$ cat src/rtl/imem_loader.sv
// Byte-stream program loader that packs 32-bit instructions into 64-bit imem rows.
// Optional trailing checksum byte check with IMEM_LOADER_CHECKSUM_EN.
module imem_loader #(
  parameter int ROWS  = 64,
  parameter int ROW_W = 6
) (
  input  logic             clk,
  input  logic             rst_n,
  input  logic             start,
  input  logic [7:0]       num_instr,
  input  logic             in_valid,
  input  logic [7:0]       in_data,
  output logic             in_ready,
  output logic             wr_en,
  output logic [ROW_W-1:0] wr_row,
  output logic [63:0]      wr_data,
  output logic             busy,
  output logic             done,
  output logic             err
);

  localparam logic [8:0] CAP = 9'(2 * ROWS);

`ifdef IMEM_LOADER_CHECKSUM_EN
  typedef enum logic [1:0] {IDLE, LOAD, CHECK} state_t;
  logic [7:0] sum_q, sum_d;
  logic       err_d;
`else
  typedef enum logic [1:0] {IDLE, LOAD} state_t;
`endif

  state_t state_q, state_d;

  logic [7:0]       n_q, n_d, n_sat;
  logic [7:0]       icnt_q, icnt_d;
  logic [1:0]       bcnt_q, bcnt_d;
  logic [23:0]      cur_q, cur_d;
  logic [31:0]      lo_q, lo_d;
  logic [31:0]      instr;
  logic             accept, last;
  logic             rdy_d, busy_d, wr_en_d, done_d;
  logic [ROW_W-1:0] wr_row_d;
  logic [63:0]      wr_data_d;

  assign n_sat  = ({1'b0, num_instr} > CAP) ? CAP[7:0] : num_instr;
  assign accept = in_valid & in_ready;
  assign instr  = {in_data, cur_q};
  assign last   = (icnt_q == n_q - 8'd1);

  always_comb begin
    state_d   = state_q;
    n_d       = n_q;
    icnt_d    = icnt_q;
    bcnt_d    = bcnt_q;
    cur_d     = cur_q;
    lo_d      = lo_q;
    rdy_d     = in_ready;
    busy_d    = busy;
    wr_en_d   = 1'b0;
    wr_row_d  = wr_row;
    wr_data_d = wr_data;
    done_d    = 1'b0;
`ifdef IMEM_LOADER_CHECKSUM_EN
    sum_d     = sum_q;
    err_d     = err;
`endif
    unique case (state_q)
      IDLE: begin
        if (start) begin
          n_d    = n_sat;
          icnt_d = '0;
          bcnt_d = '0;
`ifdef IMEM_LOADER_CHECKSUM_EN
          sum_d  = '0;
          err_d  = 1'b0;
`endif
          if (n_sat == 8'd0) begin
`ifdef IMEM_LOADER_CHECKSUM_EN
            state_d = CHECK;
            rdy_d   = 1'b1;
            busy_d  = 1'b1;
`else
            done_d  = 1'b1;
`endif
          end else begin
            state_d = LOAD;
            rdy_d   = 1'b1;
            busy_d  = 1'b1;
          end
        end
      end
      LOAD: begin
        if (accept) begin
          bcnt_d = bcnt_q + 2'd1;
          cur_d  = {in_data, cur_q[23:8]};
`ifdef IMEM_LOADER_CHECKSUM_EN
          sum_d  = sum_q + in_data;
`endif
          if (bcnt_q == 2'd3) begin
            icnt_d = icnt_q + 8'd1;
            if (!icnt_q[0]) lo_d = instr;
            if (icnt_q[0] || last) begin
              wr_en_d   = 1'b1;
              wr_row_d  = ROW_W'(icnt_q >> 1);
              wr_data_d = icnt_q[0] ? {instr, lo_q}
                                    : {32'h0, instr};
            end
            if (last) begin
`ifdef IMEM_LOADER_CHECKSUM_EN
              state_d = CHECK;
`else
              state_d = IDLE;
              rdy_d   = 1'b0;
              busy_d  = 1'b0;
              done_d  = 1'b1;
`endif
            end
          end
        end
      end
`ifdef IMEM_LOADER_CHECKSUM_EN
      CHECK: begin
        if (accept) begin
          err_d   = ((sum_q + in_data) != 8'd0);
          state_d = IDLE;
          rdy_d   = 1'b0;
          busy_d  = 1'b0;
          done_d  = 1'b1;
        end
      end
`endif
      default: state_d = IDLE;
    endcase
  end

  always_ff @(posedge clk or negedge rst_n) begin
    if (!rst_n) begin
      state_q  <= IDLE;
      n_q      <= '0;
      icnt_q   <= '0;
      bcnt_q   <= '0;
      cur_q    <= '0;
      lo_q     <= '0;
      in_ready <= 1'b0;
      busy     <= 1'b0;
      wr_en    <= 1'b0;
      wr_row   <= '0;
      wr_data  <= '0;
      done     <= 1'b0;
    end else begin
      state_q  <= state_d;
      n_q      <= n_d;
      icnt_q   <= icnt_d;
      bcnt_q   <= bcnt_d;
      cur_q    <= cur_d;
      lo_q     <= lo_d;
      in_ready <= rdy_d;
      busy     <= busy_d;
      wr_en    <= wr_en_d;
      wr_row   <= wr_row_d;
      wr_data  <= wr_data_d;
      done     <= done_d;
    end
  end

`ifdef IMEM_LOADER_CHECKSUM_EN
  always_ff @(posedge clk or negedge rst_n) begin
    if (!rst_n) begin
      sum_q <= '0;
      err   <= 1'b0;
    end else begin
      sum_q <= sum_d;
      err   <= err_d;
    end
  end
`else
  assign err = 1'b0;
`endif

endmodule

$ cat config.mk
export PLATFORM = asap7
export DESIGN_NAME = imem_loader
export DESIGN_NICKNAME = d
export VERILOG_FILES = /design/src/rtl/imem_loader.sv
export SDC_FILE = /design/constraint.sdc
export NUM_CORES = 1
export LEC_CHECK = 0
export BUFFER_PORTS_ARGS = -buffer_cell BUFx3_ASAP7_75t_R
export CORE_MARGIN = 1
export CORE_UTILIZATION = 30
export CORNER = BC
export CTS_CLUSTER_SIZE = 25
export DETAILED_ROUTE_END_ITERATION = 10
export GPL_TIMING_DRIVEN = 0
export PLACE_DENSITY_LB_ADDON = 0.08
export SLEW_MARGIN = 20
export SYNTH_ARGS = -nofsm -noshare
export SYNTH_HDL_FRONTEND = slang
export SYNTH_SLANG_ARGS = --single-unit
$ cat constraint.sdc
# times in ps, capacitances in fF
create_clock -name clk -period 560 [get_ports clk]
set_input_delay 28 -clock clk [delete_from_list [all_inputs] [get_ports clk]]
set_output_delay 28 -clock clk [all_outputs]
set_load 10 [all_outputs]
# After elaboration in Yosys (flattened, before gate mapping)
# Index checks and enable logic that the tools add are counted.
# totals
register_bits	149
in_bits	20
out_inout_bits	75
# op_classes
add_sub_neg	3
n_lt_le_gt_ge	1
eq_ne	8
muxes	31
bitwise_logic	2
reduce_logical	12
# ops
cell	count
64-bit two-way mux	1
8-bit two-way mux	4
8-bit case mux with 2 select lines	1
1-bit two-way mux	14
2-bit two-way mux	7
4-bit AND reduction	3
2-bit inequality test (second input constant)	5
8-bit by 1-bit adder with 8-bit output (second input constant)	1
8-bit equality test	1
8-bit greater-than comparator (second input constant)	1
8-bit logical NOT	1
2-bit case mux with 2 select lines	2
8-bit by 1-bit subtractor with 8-bit output (second input constant)	1
6-bit AND reduction	1
5-bit AND reduction	1
1-bit case mux with 2 select lines	2
2-bit AND reduction	2
3-bit AND reduction	1
2-bit by 1-bit adder with 2-bit output (second input constant)	1
2-bit by 1-bit equality test with 1-bit output (second input constant)	1
2-bit equality test (second input constant)	1
2-bit logical NOT	1
2-bit nonzero test	1
1-bit AND	1
other kinds (2)	2

# Logic depth before layout (Yosys ltp)
# Gate-level depths: netlist (run 1).
# logic_depth
depth_word	7
mapped_depth	10
ltp_nobuf	6

# Worst setup path after synthesis (run 1)
# Ideal clock, no wire load.
# synth_path
kind	reg2reg
start	reg n_q[3]
end	reg wr_data[52]
setup_time_ps	15.3
t_arrival_ps	238.7
required_ps	544.7
slack_ps	306.0
stages_incl_launch_ff	9
path_buffers	2
synth_period_minus_slack_ps	254.0
cell_sequence	DFFASRHQNx1 AND5x1 XNOR2x2 OA31x2 OA211x2 BUFx6f BUFx2 OR3x1 OAI21x1
# synth_between
elab_chain_len	4
# synth_lines
element	line_no	rtl
from (decl)	34	logic [7:0] n_q, n_d, n_sat;
from (signal assigned)	152	n_q <= n_d;
8-bit by 1-bit subtractor with 8-bit output	48	assign last = (icnt_q == n_q - 8'd1);
8-bit equality test	48	
1-bit logical OR	102	if (icnt_q[0] || last) begin
4-bit AND reduction (no source line)	n/a	
to (signal assigned)	161	wr_data <= wr_data_d;
to (decl)	16	output logic [63:0] wr_data,
# No other way between the ends.
# A chain may end at the register's enable or synchronous reset.

# Final worst setup path (run 1)
# layout_path
start	reg n_q[3]
end	reg wr_data[23]
# The elaborated chain is that of the path after synthesis.

==> impl_metrics.tcl, run 1 <==
set metrics [dict create \
    status "finished clean" \
    synth_seq_area_share_pct 52.5 \
    hold_path.class "input port to asynchronous set/reset pin" \
    dp_hpwl_um 1830 \
    powerDensity_nw_per_um2 16200 \
    grt.overflow.total 0 \
    wl_m2_um 1160 \
    rows 69 \
    core_um2 349 \
    cp.buffers_inverters 3 \
    drv_cap 0 \
    grt_max_degree 50 \
    crit_family "compound AO/OA/AOI/OAI gates" \
    diodes 0 \
    fmax_mhz 3550 \
    cpPeakStageDelay_ps 58 \
    place.gp.congestion 0.552 \
    syn_inst 707 \
    tritoncts "built" \
    power_mw 2.16 \
    clock_sinks 147 \
    crit_type "register to register" \
    ys_types 30 \
    cts_max_level 4 \
    cts-buffers-inserted 17 \
    grtUsageTotal_pct 7.44 \
    die_x_um 20.8 \
    yosys_warnings 1 \
    ys_ff_latch 147 \
    port_buffers 93 \
    vias_per_cell 6.48 \
    clockRootBuffer "BUFx4" \
    p_leak_nw 68.7 \
    path_clk_slew_ps 12 \
    rsz0062_at_grt "no" \
    clk-insertion-delay-late_ps 64 \
    pin_count 95 \
    drc 0 \
    worst_pin_slew_ps 123 \
    clk_path_buf_depth 2 \
    finalSetupViolations 0 \
    vias 7542 \
    layout-drive-gt1-share_pct 32.7 \
    drt-total-wl_um 2600 \
    wl_per_cell_um 2.24 \
    drv_slew 0 \
    cp_slowest_cell "DFFASRHQNx1" \
    worstSetupEndpointType "register" \
    die_area_um2 433 \
    max_slew_margin_pct 61.5 \
    start_util_pct 30.4 \
    synthToLayoutAreaGrowth_pct 26.2 \
    grt_pass1_wl_um 3980 \
    startpoint_type "register" \
    postSynthAreaPerCell_um2 0.150 \
    critPathRequiredTime_ps 618 \
    nNetsFinal 1033 \
    setup_tns_ps 0 \
    critPathArrivalTime_ps 340 \
    synth_area_um2 106 \
    grt_pass1_vias 6901 \
    die_h_um 20.8 \
    wl_m3_um 1270 \
    fin_skew_ps 4.35 \
    fin_crit_ps 282 \
    ant_nets 0 \
    hold_violations 0 \
    worst_ir_drop_vdd_uv 2910 \
    first_iter_violations 158 \
    final.period_utilization_pct 50.3 \
    cp_common_cell "BUFx6f" \
    cp_max_fo 10 \
    path_cells "AND5x1 > XNOR2x2 > OA31x2 > OA211x2 > BUFx6f > OR2x2 > BUFx6f > BUFx12f > OA21x2" \
    firstDrtPassIters 3 \
    wl_m4_um 124 \
]
==> final timing paths <==
path	startpoint	endpoint	slack (ps)	cells after the start
setup / recovery	n_q[3]	wr_data[23]	278	9
hold / removal	rst_n	wr_data[18]	4	4
setup reg to reg	n_q[3]	wr_data[23]	278	9
hold reg to reg	lo_q[7]	lo_q[7]	39	1
max in group asynchronous	rst_n	wr_data[13]	474	5
min in group clk	in_data[6]	lo_q[30]	5	4
==> kinds of logic (layout without fill, tap and decap cells) <==
family,Yosys count,after routing,share of synthesized area (%)
compound gates,234,234,23.5
xor+xnor,9,9,1.42
buf+inv,143,316,7.89
flops,147,147,52.5
other cells,2,148,0.0825
simple gates,172,172,14.6
==> synth_stat cells <==
| cell | instances | area share (%) |
|---|---|---|
| OAI21x1 | 68 | 7.5 |
| AND5x1 | 3 | 0.33 |
| OA31x2 | 1 | 0.21 |
| TIELOx1 | 1 | 0.041 |
| NAND2x1 | 20 | 1.6 |
| XOR2x1 | 1 | 0.16 |
| AO21x1 | 56 | 4.6 |
| BUFx6f | 4 | 0.55 |
| DFFASRHQNx1 | 147 | 53 |
| TIEHIx1 | 1 | 0.041 |
| BUFx3 | 2 | 0.16 |
| INVx1 | 88 | 3.6 |
| NOR3x1 | 1 | 0.15 |
| OR2x2 | 3 | 0.25 |
| AND3x1 | 48 | 4.0 |
| XNOR2x2 | 3 | 0.45 |
| BUFx12f | 1 | 0.25 |
| AND4x1 | 2 | 0.19 |
| OR4x1 | 6 | 0.58 |
| OA21x2 | 57 | 5.5 |
| BUFx2 | 48 | 3.3 |
| AO32x1 | 9 | 0.99 |
| NAND3x1 | 2 | 0.30 |
| OA211x2 | 4 | 0.44 |
| AND2x2 | 37 | 3.1 |
| AOI21x1 | 39 | 4.3 |
| OR3x1 | 30 | 2.5 |
| XNOR2x1 | 3 | 0.49 |
| NOR2x1 | 20 | 1.6 |
| XOR2x2 | 2 | 0.30 |
==> layer usage <==
metal | up-vias | global-route usage (%) | part of all wire [%]
M5 | 0 | 1.70 | 1.8
M7 | - | 0 | 0
M2 | 4421 | 18.1 | 45
M4 | 53 | 2.00 | 4.8
M6 | 0 | 0 | 0
M1 | 2808 | - | -
M3 | 260 | 14.6 | 49
==> power breakdown <==
part	internal (mW)	total [mW]	switching (mW)	leakage [nW]
combinational	0.399	1.06	0.663	46.5
clock	0.231	0.401	0.170	4.82
sequential	0.607	0.700	0.0936	17.4
total	1.24	2.16	0.927	68.7
==> repair_timing <==
action	CTS	global route
hold buffers	46	0
endpoints found under the hold margin	94	0
setup buffers	0	0
resized for setup	0	0
==> through the flow <==
| step | hold WS (ps) | cells | util [%] | setup slack (ps) | instance area [um2] |
|---|---|---|---|---|---|
| detailed placement | 39.5 | 1086 | 35.9 | 285 | 125 |
| global route | 1.64 | 1164 | 38.4 | 271 | 134 |
| CTS | 2.10 | 1164 | 38.4 | 280 | 134 |
| finish | 3.71 | 1164 | 38.4 | 278 | 134 |
| global placement | 39.1 | 1084 | 35.7 | 284 | 125 |
| floorplan | 11.1 | 853 | - | 306 | 112 |
==> worst min-delay path: stages <==
cell,delay (ps)
BUFx2,10
BUFx2,11
BUFx2,11
BUFx4,27
==> cell usage in the layout (no fill, tap or decap), types with 4 or more instances in the layout <==
cell type,n
NOR2x1,20
AO32x1,9
BUFx2,94
OR4x1,6
BUFx3,94
OR3x1,30
OA211x2,4
INVx1,88
BUFx6f,4
AND2x2,37
AOI21x1,39
DFFASRHQNx1,147
AND3x1,48
AO21x1,56
BUFx10,16
NAND2x1,20
TIEHIx1,147
OAI21x1,68
OA21x2,57
INVx3,5
==> cell type report <==
cell class | instances | area [um2]
flip-flops and latches | 147 | 55.7
multi-input cells | 415 | 41.9
fillers | 1831 | 215
plain buffers | 55 | 4.52
repair buffers | 141 | 12.1
clock buffers | 22 | 4.42
well taps | 138 | 4.02
tie cells | 148 | 6.47
inverters | 88 | 3.85
clock inverters | 10 | 0.846
==> flip-flops by register name (all words and copies together), names as in the netlist, 2 cells and up <==
name / cells
cur_q: 24
bcnt_q: 2
wr_row: 6
icnt_q: 8
n_q: 8
lo_q: 32
wr_data: 64
(Power assumes the default switching activity.)
==> run 2: changes to the inputs <==
==> constraint.sdc (replaced) <==
# times in ps, capacitances in fF
create_clock -name clk -period 260 [get_ports clk]
set_input_delay 13 -clock clk [delete_from_list [all_inputs] [get_ports clk]]
set_output_delay 13 -clock clk [all_outputs]
set_load 10 [all_outputs]
==> run 2 against run 1 <==
Against the previous run: routed wire length is 0.88% higher; maximum frequency is 8.9% higher; clock skew hardly changed; clock power is 120% higher; combinational power is 120% higher; die area stayed put; count of clock-buffer cells in the layout stayed put; power is 120% higher; via count is 2.7% higher; register-to-register slack worse by 280 ps; sequential share of layout area is 1.3 points lower; critical path type unchanged; critical endpoint is now wr_data[11].
==> impl_metrics.tcl, run 2 (same netlist as run 1, synthesis figures left out) <==
set metrics [dict create \
    status "finished clean" \
    drc 0 \
    die_area_um2 433 \
    rows 69 \
    powerDensity_nw_per_um2 34200 \
    largest_reg_flops 64 \
    placed_area_um2 125 \
    worst_ir_drop_vdd_uv 6270 \
    min_to "cur_q[23]" \
    critPathArrivalTime_ps 306 \
    fin_crit_ps 259 \
    p_leak_nw 72.9 \
    tritoncts "built" \
    stdcell_count 1212 \
    vias_per_cell 6.39 \
    placedCellCount 1086 \
    cts_max_level 4 \
    hold-worst-slack_ps 3.87 \
    grt_pass1_wl_um 4000 \
    port_buffers 93 \
    fill_cells 1857 \
    r2r-start "n_q[0]" \
    drv_slew 0 \
    hold_violations 0 \
    clk_path_buf_depth 2 \
    firstDrtPassIters 4 \
    grtUsageTotal_pct 7.44 \
    die_h_um 20.8 \
    start_util_pct 30.4 \
    path_cells "AND5x1 > XNOR2x2 > OA31x2 > OA211x2 > BUFx6f > BUFx2 > OAI21x1 > OA21x2" \
    hp-start "in_data[7]" \
    final.period_utilization_pct 99.5 \
    max_slew_margin_pct 42.3 \
    register_area_um2 55.7 \
    pin_count 95 \
    drt-total-wl_um 2630 \
    path_clk_slew_ps 12 \
    post-place-ws_ps -15.1 \
    ant_nets 0 \
    power_mw 4.72 \
    reg2reg_depth 8 \
    cp_slowest_cell "DFFASRHQNx1" \
    place.gp.congestion 0.552 \
    final_cell_mix "DFFASRHQNx1 (147), TIEHIx1 (147), BUFx2 (124)" \
    clk-insertion-delay-late_ps 64 \
    regMostFlops "wr_data" \
    rsz0062_at_grt "yes" \
    startpoint_type "register" \
    fin_skew_ps 4.37 \
    grt.overflow.total 0 \
    hold_depth 5 \
    synthToLayoutAreaGrowth_pct 30.1 \
    nNetsFinal 1081 \
    vias 7743 \
    cp.buffers_inverters 2 \
    core_um2 349 \
    final_area_um2 138 \
    worstSetupEndpointType "register" \
    cts-buffers-inserted 17 \
    cpPeakStageDelay_ps 49 \
    dp_hpwl_um 1830 \
    drv_cap 0 \
    grt_max_degree 53 \
    r2r_end "wr_data[11]" \
    regToRegSetupSlack_ps 1 \
    clockRootBuffer "BUFx4" \
    grt_pass1_vias 7019 \
    finalSetupViolations 0 \
    hold_path.class "input port to register" \
    first_iter_violations 134 \
    layout-drive-gt1-share_pct 35.8 \
    wl_per_cell_um 2.17 \
    multi_input_area_um2 42.0 \
    worst_pin_slew_ps 185 \
    cp_max_fo 10 \
    crit_family "compound AO/OA/AOI/OAI gates" \
    crit_type "register to register" \
    critPathRequiredTime_ps 308 \
    fmax_mhz 3860 \
    diodes 0 \
    fin_ws_ps 1.19 \
    clock_sinks 147 \
    top_regs "wr_data x64, lo_q x32, cur_q x24" \
    die_x_um 20.8 \
]
## run 2: metal layers
metal | GRT usage (%) | vias to the layer above | wire length [um]
M3 | 14.7 | 271 | 1290
M7 | 0 | - | 0
M5 | 1.70 | 0 | 49
M6 | 0 | 0 | 0
M1 | - | 2903 | -
M4 | 2.01 | 58 | 127
M2 | 17.9 | 4511 | 1160
## run 2: worst max path at each step
stage	from	depth (start not counted)	slack, ps	end
4_1_cts	n_q[3]	10	-0.5	wr_data[23]
6_report	n_q[0]	8	1	wr_data[11]
5_1_grt	n_q[3]	10	-5	wr_data[23]
2_1_floorplan	n_q[3]	8	6	wr_data[52]
3_5_place_dp	n_q[3]	9	-15	wr_data[23]
3_3_place_gp	n_q[3]	9	-16	wr_data[23]
## run 2: layout make-up
cell class	count	share of cell area [%]
inverter	88	2.80
tie	148	4.69
multi-input combinational	415	30.4
buffer	55	3.42
tap	138	2.91
sequential	147	40.4
clock buffer	22	3.20
clock inverter	10	0.613
timing repair buffer	189	11.6
## run 2: metrics by stage
| step | util (%) | TNS [ps] |
|---|---|---|
| after floorplan | - | 0 |
| after global placement | 35.7 | -350 |
| after detailed placement | 35.9 | -337 |
| after CTS | 39.3 | -0.815 |
| after global routing | 39.5 | -119 |
| final | 39.5 | 0 |
## run 2: worst register-to-register path, stage by stage (launching register included)
cell,delay [ps]
DFFASRHQNx1,49
AND5x1,37
XNOR2x2,28
OA31x2,21
OA211x2,29
BUFx6f,16
BUFx2,33
OAI21x1,14
OA21x2,17
## run 2: power by group
group	internal, mW	leakage (nW)	switching (mW)
combinational	0.901	50.7	1.44
sequential	1.31	17.4	0.199
clock	0.497	4.82	0.366
## run 2: repair_timing
| item | in CTS | in global routing |
|---|---|---|
| gates resized for setup | 4 | 4 |
| setup endpoints to repair | 60 | 54 |
| pin swaps | 3 | 9 |
| hold buffers | 78 | 0 |
| hold endpoints to repair | 101 | 0 |
| cloned | 0 | 1 |
| setup buffers | 9 | 6 |
